### src/rtl/cla_8bit_pkg.sv
// Shared ALU constants for the 6502 datapath adders.
package cla_8bit_pkg;

    localparam int unsigned WORD_W   = 8;
    localparam int unsigned NIBBLE_W = WORD_W / 2;

endpackage : cla_8bit_pkg

### src/rtl/cla_4bit.sv
// 4-bit carry-lookahead slice: sum bits plus group propagate/generate for cascading.
module cla_4bit
    import cla_8bit_pkg::*;
(
    input  logic [NIBBLE_W-1:0] A,
    input  logic [NIBBLE_W-1:0] B,
    input  logic                Cin,
    output logic [NIBBLE_W-1:0] S,
    output logic                PG4,
    output logic                GG4
);

    logic [NIBBLE_W-1:0] p;
    logic [NIBBLE_W-1:0] g;
    logic [NIBBLE_W-1:0] c;

    // Bit-level propagate/generate, flat lookahead carries, sums and group terms.
    always_comb begin
        p = A ^ B;
        g = A & B;

        c[0] = Cin;
        c[1] = g[0] | (p[0] & Cin);
        c[2] = g[1] | (p[1] & g[0]) | (p[1] & p[0] & Cin);
        c[3] = g[2] | (p[2] & g[1]) | (p[2] & p[1] & g[0])
             | (p[2] & p[1] & p[0] & Cin);

        S   = p ^ c;
        PG4 = &p;
        GG4 = g[3] | (p[3] & g[2]) | (p[3] & p[2] & g[1])
            | (p[3] & p[2] & p[1] & g[0]);
    end

endmodule : cla_4bit

### src/rtl/cla_8bit.sv
// 8-bit carry-lookahead adder built from two 4-bit slices with a second lookahead level.
// REG_OUT selects a one-cycle registered output stage or a purely combinational path.
module cla_8bit
    import cla_8bit_pkg::*;
#(
    parameter bit REG_OUT = 1'b1
) (
    input  logic              clk,
    input  logic              rst,
    output logic [WORD_W-1:0] S,
    output logic              Cout,
    output logic              PG,
    output logic              GG,
    input  logic [WORD_W-1:0] A,
    input  logic [WORD_W-1:0] B,
    input  logic              Cin
);

    logic [NIBBLE_W-1:0] s_lo_c;
    logic [NIBBLE_W-1:0] s_hi_c;
    logic                pg_lo_c;
    logic                gg_lo_c;
    logic                pg_hi_c;
    logic                gg_hi_c;
    logic                c4_c;
    logic                pg_c;
    logic                gg_c;
    logic                cout_c;
    logic [WORD_W-1:0]   sum_c;

    cla_4bit u_lo (
        .A   (A[NIBBLE_W-1:0]),
        .B   (B[NIBBLE_W-1:0]),
        .Cin (Cin),
        .S   (s_lo_c),
        .PG4 (pg_lo_c),
        .GG4 (gg_lo_c)
    );

    cla_4bit u_hi (
        .A   (A[WORD_W-1:NIBBLE_W]),
        .B   (B[WORD_W-1:NIBBLE_W]),
        .Cin (c4_c),
        .S   (s_hi_c),
        .PG4 (pg_hi_c),
        .GG4 (gg_hi_c)
    );

    // Second-level lookahead: nibble carry, group terms and carry out, all from Cin directly.
    always_comb begin
        c4_c   = gg_lo_c | (pg_lo_c & Cin);
        pg_c   = pg_hi_c & pg_lo_c;
        gg_c   = gg_hi_c | (pg_hi_c & gg_lo_c);
        cout_c = gg_c | (pg_c & Cin);
        sum_c  = {s_hi_c, s_lo_c};
    end

    if (REG_OUT) begin : g_reg
        // Output register: capture every edge, synchronous clear while rst is high.
        always_ff @(posedge clk) begin
            if (rst) begin
                S    <= '0;
                Cout <= 1'b0;
                PG   <= 1'b0;
                GG   <= 1'b0;
            end else begin
                S    <= sum_c;
                Cout <= cout_c;
                PG   <= pg_c;
                GG   <= gg_c;
            end
        end
    end else begin : g_comb
        // Clock and reset have no role in the combinational build.
        logic unused_clk_rst;
        assign unused_clk_rst = clk ^ rst;

        // Zero-latency outputs straight from the lookahead network.
        always_comb begin
            S    = sum_c;
            Cout = cout_c;
            PG   = pg_c;
            GG   = gg_c;
        end
    end

endmodule : cla_8bit

### config.mk
export PLATFORM = asap7
export DESIGN_NAME = cla_8bit
export DESIGN_NICKNAME = d
export VERILOG_FILES = /design/src/rtl/cla_8bit_pkg.sv /design/src/rtl/cla_4bit.sv /design/src/rtl/cla_8bit.sv
export SDC_FILE = /design/constraint.sdc
export NUM_CORES = 1
export LEC_CHECK = 0
export BUFFER_PORTS_ARGS = -buffer_cell BUFx2_ASAP7_75t_R
export CAP_MARGIN = 10
export CORE_ASPECT_RATIO = 0.9
export CORE_UTILIZATION = 50
export CORNER = WC
export DETAILED_ROUTE_END_ITERATION = 10
export MAX_ROUTING_LAYER = M5
export PLACE_DENSITY = 0.87
export SLEW_MARGIN = 15
export SYNTH_ARGS = -nofsm -noshare
export SYNTH_HDL_FRONTEND = slang
export SYNTH_SLANG_ARGS = --single-unit
### constraint.sdc
# times in ps, capacitances in fF
create_clock -name clk -period 370 [get_ports clk]
set_input_delay 18.5 -clock clk [delete_from_list [all_inputs] [get_ports clk]]
set_output_delay 18.5 -clock clk [all_outputs]
set_load 2 [all_outputs]
Word-level counts from Yosys, hierarchy flattened
Index checks and enable logic that the tools add are counted.
Operators by class
  reduce and logical (&&, ||, !) cells: 2
  bitwise logic cells: 59
Operator list (count)
  bitwise AND 1 bit: 32
  OR 1 bit: 21
  XOR 4 bit: 4
  bitwise AND 4 bit: 2
  AND reduction 4 bit: 2
Word-level totals
  output and inout port bits: 11
  word-level logic and storage cells: 65
  register bits after elaboration: 11

Depth between registers and ports, before layout
Gate-level depths: netlist of run 1.
  depth in word-level cells: 9
  depth in mapped cells: 8

Hierarchy
Synthesis of run 1 repeated with hierarchy kept, for this count alone.
Unflattened totals
  cells, all modules: 87
  area, all modules: 11.037 µm²
By module, submodules not included
  cla_4bit: area an instance 2.843 µm², times used 2, sequential area each 0.000 µm², cells each 24
  cla_8bit: area an instance 5.351 µm², times used 1, sequential area each 3.208 µm², cells each 39

Worst setup path after synthesis of run 1
Ideal clock, no wire load.
  path kind: in2reg
  start: input B[2]
  end: register S[5]
  required time: 342.0 ps
  data arrival time: 252.1 ps
  cell stages on the path: 7
  path buffers: 0
  library setup time: 28.0 ps
  setup slack: 89.9 ps
  path through: OA211x2 -> AOI21x1 -> NAND2x1 -> INVx1 -> FAx1 -> XOR2x2 -> AND2x2
On the way
  longest elaborated chain between the ends: 9
  elaborated cells between the ends (all ways): 16
RTL lines
  from (decl): line cla_8bit.sv:15  | input logic [WORD_W-1:0] B,
  bitwise AND 4 bit or XOR 4 bit (tied branches): line cla_4bit.sv:20, cla_4bit.sv:19
  bitwise AND 1 bit, on equally long branches: line cla_4bit.sv:30, cla_4bit.sv:31
  OR 1 bit, or another cell as far along: line cla_4bit.sv:30  | GG4 = g[3] | (p[3] & g[2]) | (p[3] & p[2] & g[1])
  OR 1 bit or bitwise AND 1 bit (tied branches): line cla_4bit.sv:30, cla_4bit.sv:31
  OR 1 bit: line cla_4bit.sv:31  | | (p[3] & p[2] & p[1] & g[0]);
  OR 1 bit (*): line cla_8bit.sv:51  | c4_c = gg_lo_c | (pg_lo_c & Cin);
  bitwise AND 1 bit (*): line cla_4bit.sv:23  | c[1] = g[0] | (p[0] & Cin);
  OR 1 bit (*): line cla_4bit.sv:23
  XOR 4 bit (*): line cla_4bit.sv:28  | S = p ^ c;
  to (signal assigned): line cla_8bit.sv:67  | S <= sum_c;
  to (decl): line cla_8bit.sv:10  | output logic [WORD_W-1:0] S,
Mark *: on every way between the ends. The rest lies on a longest branch, timed or not.
A chain may end at the register's enable or synchronous reset.

Final worst setup path of run 1
  start: input B[0]
  end: register S[3]
On the way
  longest elaborated chain between the ends: 5
  elaborated cells between the ends (all ways): 8
RTL lines
  bitwise AND 4 bit or XOR 4 bit (tied branches): line cla_4bit.sv:20, cla_4bit.sv:19
  bitwise AND 1 bit, on equally long branches: line cla_4bit.sv:25, cla_4bit.sv:26
  OR 1 bit or bitwise AND 1 bit (tied branches): line cla_4bit.sv:25, cla_4bit.sv:26
  OR 1 bit (*): line cla_4bit.sv:26  | | (p[2] & p[1] & p[0] & Cin);
  XOR 4 bit (*): line cla_4bit.sv:28
Marks and branches as above.

==> summary.txt, run 1 <==
Status - finished, final reports clean
Vias - 801
Worst setup SP type - input pin
List of most frequent post-synthesis cells - 19 x INVx1, 11 x DFFHQNx1, 10 x XOR2x2
Max incr delay on CP - 51 ps
Period utilisation layout - 0.711
Rows - 16
CP most frequent cell - MAJx2
M4 usage - 0.0173
DRC viols - 0
RSZ-0062 raised after global routing - no
Post-cts repair resize count - 0
CTS Root Cell - BUFx2
M3 Use GR - 0.110
Final hold viol count - 0
Share of cells above drive strength 1 - 0.554
Register area share after synthesis - 0.289
Grt M2 use - 0.110
Total GRT Usage - 0.0721
Slew Limit Headroom - 0.747
Placed Cells - 148
IO buf count - 29
Clock transition at path regs - 29 ps
Wire per inst - 1.16 um
Fillers - 114
Cell Area, Synth - 11.1 sq um
Most numerous cell in the Yosys netlist - INVx1
FFs w/ async S/R, synth - 0
Area added between synthesis and finish - 29.4%
CTS tree - done
Final Max Tran Viols - 0
Leak pwr - 153 nW
Total CTS buffers - 3
Pin count of the biggest net entering global routing - 11
Max IR drop VDD - 0.00214 V
Power Density - 5620 nW/um^2
Max Fclk - 3800 MHz
Nets@finish - 143
Share of the synthesized area in the top cell type - 0.289
Syn Area/Cell - 0.126 sq um
First-pass GRT wire length - 328 um
WHS Path Cells - 3
Final setup violating endpoints - 0
Initial Utilization - 0.523
Max stage delay cell, worst path - FAx1
Setup TNS - 0 ps
Gate Count Post-Synth - 88
# Post-CTS Setup Buffers - 0
Pre-antenna DRT Iters - 2
Cell taking the most area after synthesis - DFFHQNx1
CP required - 409 ps
Mapped Nets - 109
Final Power - 80.7 uW
GR peak layer - M2
Area contributors post-synth - DFFHQNx1 29%, XOR2x2 14%, INVx1 7.5%, AND2x2 7.1%, MAJx2 4.7%
Critical path fanouts, max - 5
Yosys warnings - 1
Setup ws final - 107 ps
Crit path kind - input pin to flip-flop
Cts hold-fix bufs - 1
Max-cap violations - 0
Starting DRC count in detailed routing - 10
Main synth FF type - DFFHQNx1
Finished Layout Cells - 153
Vias in the first global route - 850
Io pins - 30
Slew @ Worst Pin - 80.9 ps
Number of diodes - 0
Post-route minimum period - 263 ps
WL final - 177 um
#FFs+latches synth - 11
Worst slack at placement - 39.9 ps
Hold Path Class - input pin to flip-flop
CTS max path bufs - 2
Die area - 45.1 sq um
Die Y-Extent - 6.47 um
CTS sink count - 11
Routed vias/inst - 5.24
Routed Antenna Nets - 0
Critical-path cell list - BUFx2, FAx1, INVx1, MAJx2, MAJx2, XOR2x2, AND2x2
Worst setup EP type - flip-flop
Gp weighted congestion - 0.516
Die Width - 6.97 um
GR Overflow Total - 0
CP arrival - 302 ps
Hpwl dp - 162 um
Core area - 21.2 sq um
H-tree Lvls - 1
Cell variety after synth - 25
placed cells by master (no fill, tap or decap), drive strengths merged:
master | netlist | final
INV | 20 | 20
OA211 | 3 | 3
AND4 | 2 | 2
AO221 | 3 | 3
AOI21 | 3 | 3
XOR2 | 11 | 11
NOR2 | 2 | 2
FA | 2 | 2
AND3 | 2 | 2
OAI21 | 2 | 2
AND2 | 9 | 9
OA21 | 3 | 3
NAND2 | 3 | 3
DFFHQN | 11 | 11
AOI22 | 1 | 1
OAI22 | 1 | 1
XNOR2 | 1 | 1
AO21 | 2 | 2
MAJ | 4 | 4
AND5 | 1 | 1
BUF | 1 | 34
OR2 | 1 | 1
final cells by class:
type | instances | area, sq um | share of cell area
clock buffers | 4 | 0.292 | 0.0203
inverters | 20 | 0.904 | 0.0629
multi-input cells | 56 | 6.84 | 0.476
flip-flops and latches | 11 | 3.21 | 0.223
well taps | 32 | 0.933 | 0.0650
repair buffers | 30 | 2.19 | 0.152
power breakdown:
part / internal, mW / switching, mW
Sequential: 0.0319 / 0.000742
Combinational: 0.0168 / 0.0141
Clock: 0.00850 / 0.00854
Total: 0.0572 / 0.0234
worst max-delay path, delay by kind of cell:
kind	cells	cell delay [ps]
xor gates and xnor gates	1	48
and+or+nand+nor	1	28
buffers and inverters	2	65
adders and majority gates	3	141
final timing paths:
kind | startpoint | to | slack, ps
max | B[0] | S[3] | 107
min | rst | S[0] | 5
cells by family (layout without fill, tap and decap cells):
kind of cell,count (synthesis),after routing,synth area share
AO/OA/AOI/OAI,18,18,0.194
XOR/XNOR,12,12,0.175
adder cells (fa/ha/maj),6,6,0.0841
buffers and inverters,21,54,0.0946
flip-flops,11,11,0.289
AND/OR/NAND/NOR,20,20,0.163
sequential cells by signal, indices dropped and copies added, names as in the netlist:
register,count
PG,1
S,8
Cout,1
GG,1
metal layers:
metal,vias up,share of wire,routed length [um]
M2,403,0.38,67
M5,0,0.073,13
M6,0,0,0
M3,38,0.48,85
M4,16,0.062,11
M7,-,0,0
M1,344,-,-
metrics by stage:
step	hold slack [ps]	util	instance area [sq um]
after floorplan	11.3	-	11.1
final	4.84	0.677	14.4
after global routing	4.87	0.677	14.4
after CTS	4.69	0.677	14.4
after detailed placement	48.5	0.659	14.0
after global placement	47.5	0.659	14.0
(Power assumes the default switching activity.)
==> run 2, diff against run 1 <==
==> constraint.sdc (replaced) <==
# times in ps, capacitances in fF
create_clock -name clk -period 250 [get_ports clk]
set_input_delay 12.5 -clock clk [delete_from_list [all_inputs] [get_ports clk]]
set_output_delay 12.5 -clock clk [all_outputs]
set_load 2 [all_outputs]
==> summary.txt, run 2 (same netlist as run 1, synthesis figures left out) <==
Status - finished, final reports clean
Setup ws final - 16.3 ps
Wire per inst - 1.14 um
First-pass GRT wire length - 370 um
Die area - 45.1 sq um
Slew @ Worst Pin - 86.4 ps
Nets@finish - 171
Crit path kind - input pin to flip-flop
CTS Root Cell - BUFx2
Die Y-Extent - 6.47 um
Buf/Inv on CP - 2
Period utilisation layout - 0.935
Final hold viol count - 0
Critical path fanouts, max - 3
Critical-path cell list - BUFx2, OA211x2, AOI21x1, NAND2x1, INVx1, FAx1, XOR2x2, AND2x2
Setup crit start - B[2]
Most frequent cells in the layout - 61 x BUFx2, 19 x INVx1, 11 x DFFHQNx1, 10 x XOR2x2, 9 x AND2x2
Final Max Tran Viols - 0
Setup TNS - 0 ps
Hold EP - S[0]
CTS sink count - 11
Vias in the first global route - 997
Number of diodes - 0
Vias - 934
CP required - 291 ps
Post-route minimum period - 234 ps
Pin count of the biggest net entering global routing - 11
Clock transition at path regs - 34 ps
Hold Path Class - input pin to flip-flop
Initial Utilization - 0.523
Io pins - 30
Gp weighted congestion - 0.536
CP arrival - 275 ps
WL final - 207 um
Max Fclk - 4280 MHz
Rows - 16
Reg with most FFs - S
WHS Path Cells - 4
Commonest non-fill, non-tap cell in the layout - BUFx2
Routed Antenna Nets - 0
Area added between synthesis and finish - 49.0%
Slew Limit Headroom - 0.730
Number of flip-flops in the largest register - 8
Share of cells above drive strength 1 - 0.638
GR Overflow Total - 0
Max IR drop VDD - 0.00463 V
Leak pwr - 183 nW
IO buf count - 29
Power Density - 8390 nW/um^2
Final Power - 139 uW
Fin util - 0.779
Hpwl dp - 189 um
Final setup violating endpoints - 0
Die Width - 6.97 um
Total GRT Usage - 0.0813
Sequential cell area - 3.21 sq um
Routed vias/inst - 5.16
DRC viols - 0
Core area - 21.2 sq um
CTS tree - done
Worst slack at placement - -53.3 ps
Worst setup EP type - flip-flop
Starting DRC count in detailed routing - 14
H-tree Lvls - 1
Fillers - 115
Max stage delay cell, worst path - OA211x2
Largest delay share family, worst path - compound AO/OA/AOI/OAI gates
CTS max path bufs - 2
Total CTS buffers - 3
Worst setup SP type - input pin
Hold Path Origin - rst
Multi-input logic area - 6.84 sq um
Pre-antenna DRT Iters - 4
Max incr delay on CP - 58 ps
Max-cap violations - 0
RSZ-0062 raised after global routing - no
[run 2: metal layers]
metal / vias to the layer above / GRT usage / share of wire / wire (um)
M1: 400 / - / - / -
M2: 473 / 0.103 / 0.32 / 67
M3: 44 / 0.142 / 0.54 / 112
M4: 17 / 0.0182 / 0.063 / 13
M5: 0 / 0.0402 / 0.068 / 14
M6: 0 / - / 0 / 0
M7: - / - / 0 / 0
[run 2: what timing repair did]
| item | 4_1_cts | 5_1_grt |
|---|---|---|
| setup buffers | 0 | 0 |
| hold buffers | 2 | 0 |
| gates resized for setup | 0 | 0 |
| endpoints found under the hold margin | 1 | 0 |
[run 2: power breakdown]
| part | leakage [nW] | internal, mW | switching [mW] |
|---|---|---|---|
| registers | 31.2 | 0.0471 | 0.00118 |
| logic | 145 | 0.0306 | 0.0228 |
| clock network | 7.07 | 0.0226 | 0.0141 |
[run 2: how the worst max path moves through the flow]
stage	to	slack [ps]	cells past startpoint
floorplan	S[5]	-24	7
global placement	S[5]	-49	8
detailed placement	S[5]	-53	8
CTS	S[5]	17	8
global route	S[5]	10	8
finish	S[5]	16	8
[run 2: final cells by class]
| type | instances | area share |
|---|---|---|
| Timing Repair Buffer | 58 | 0.256 |
| Multi-Input combinational cell | 56 | 0.414 |
| Clock buffer | 4 | 0.0256 |
| Inverter | 20 | 0.0547 |
| Sequential cell | 11 | 0.194 |
| Tap cell | 32 | 0.0564 |
[run 2: per-stage QoR]
| step | hold slack (ps) | cells | instance area [sq um] |
|---|---|---|---|
| finish | 18.9 | 181 | 16.5 |
| floorplan | 5.26 | 88 | 11.2 |
| global placement | 42.5 | 175 | 16.0 |
| detailed placement | 42.3 | 175 | 16.0 |
| global route | 19.7 | 181 | 16.5 |
| CTS | 17.1 | 181 | 16.5 |
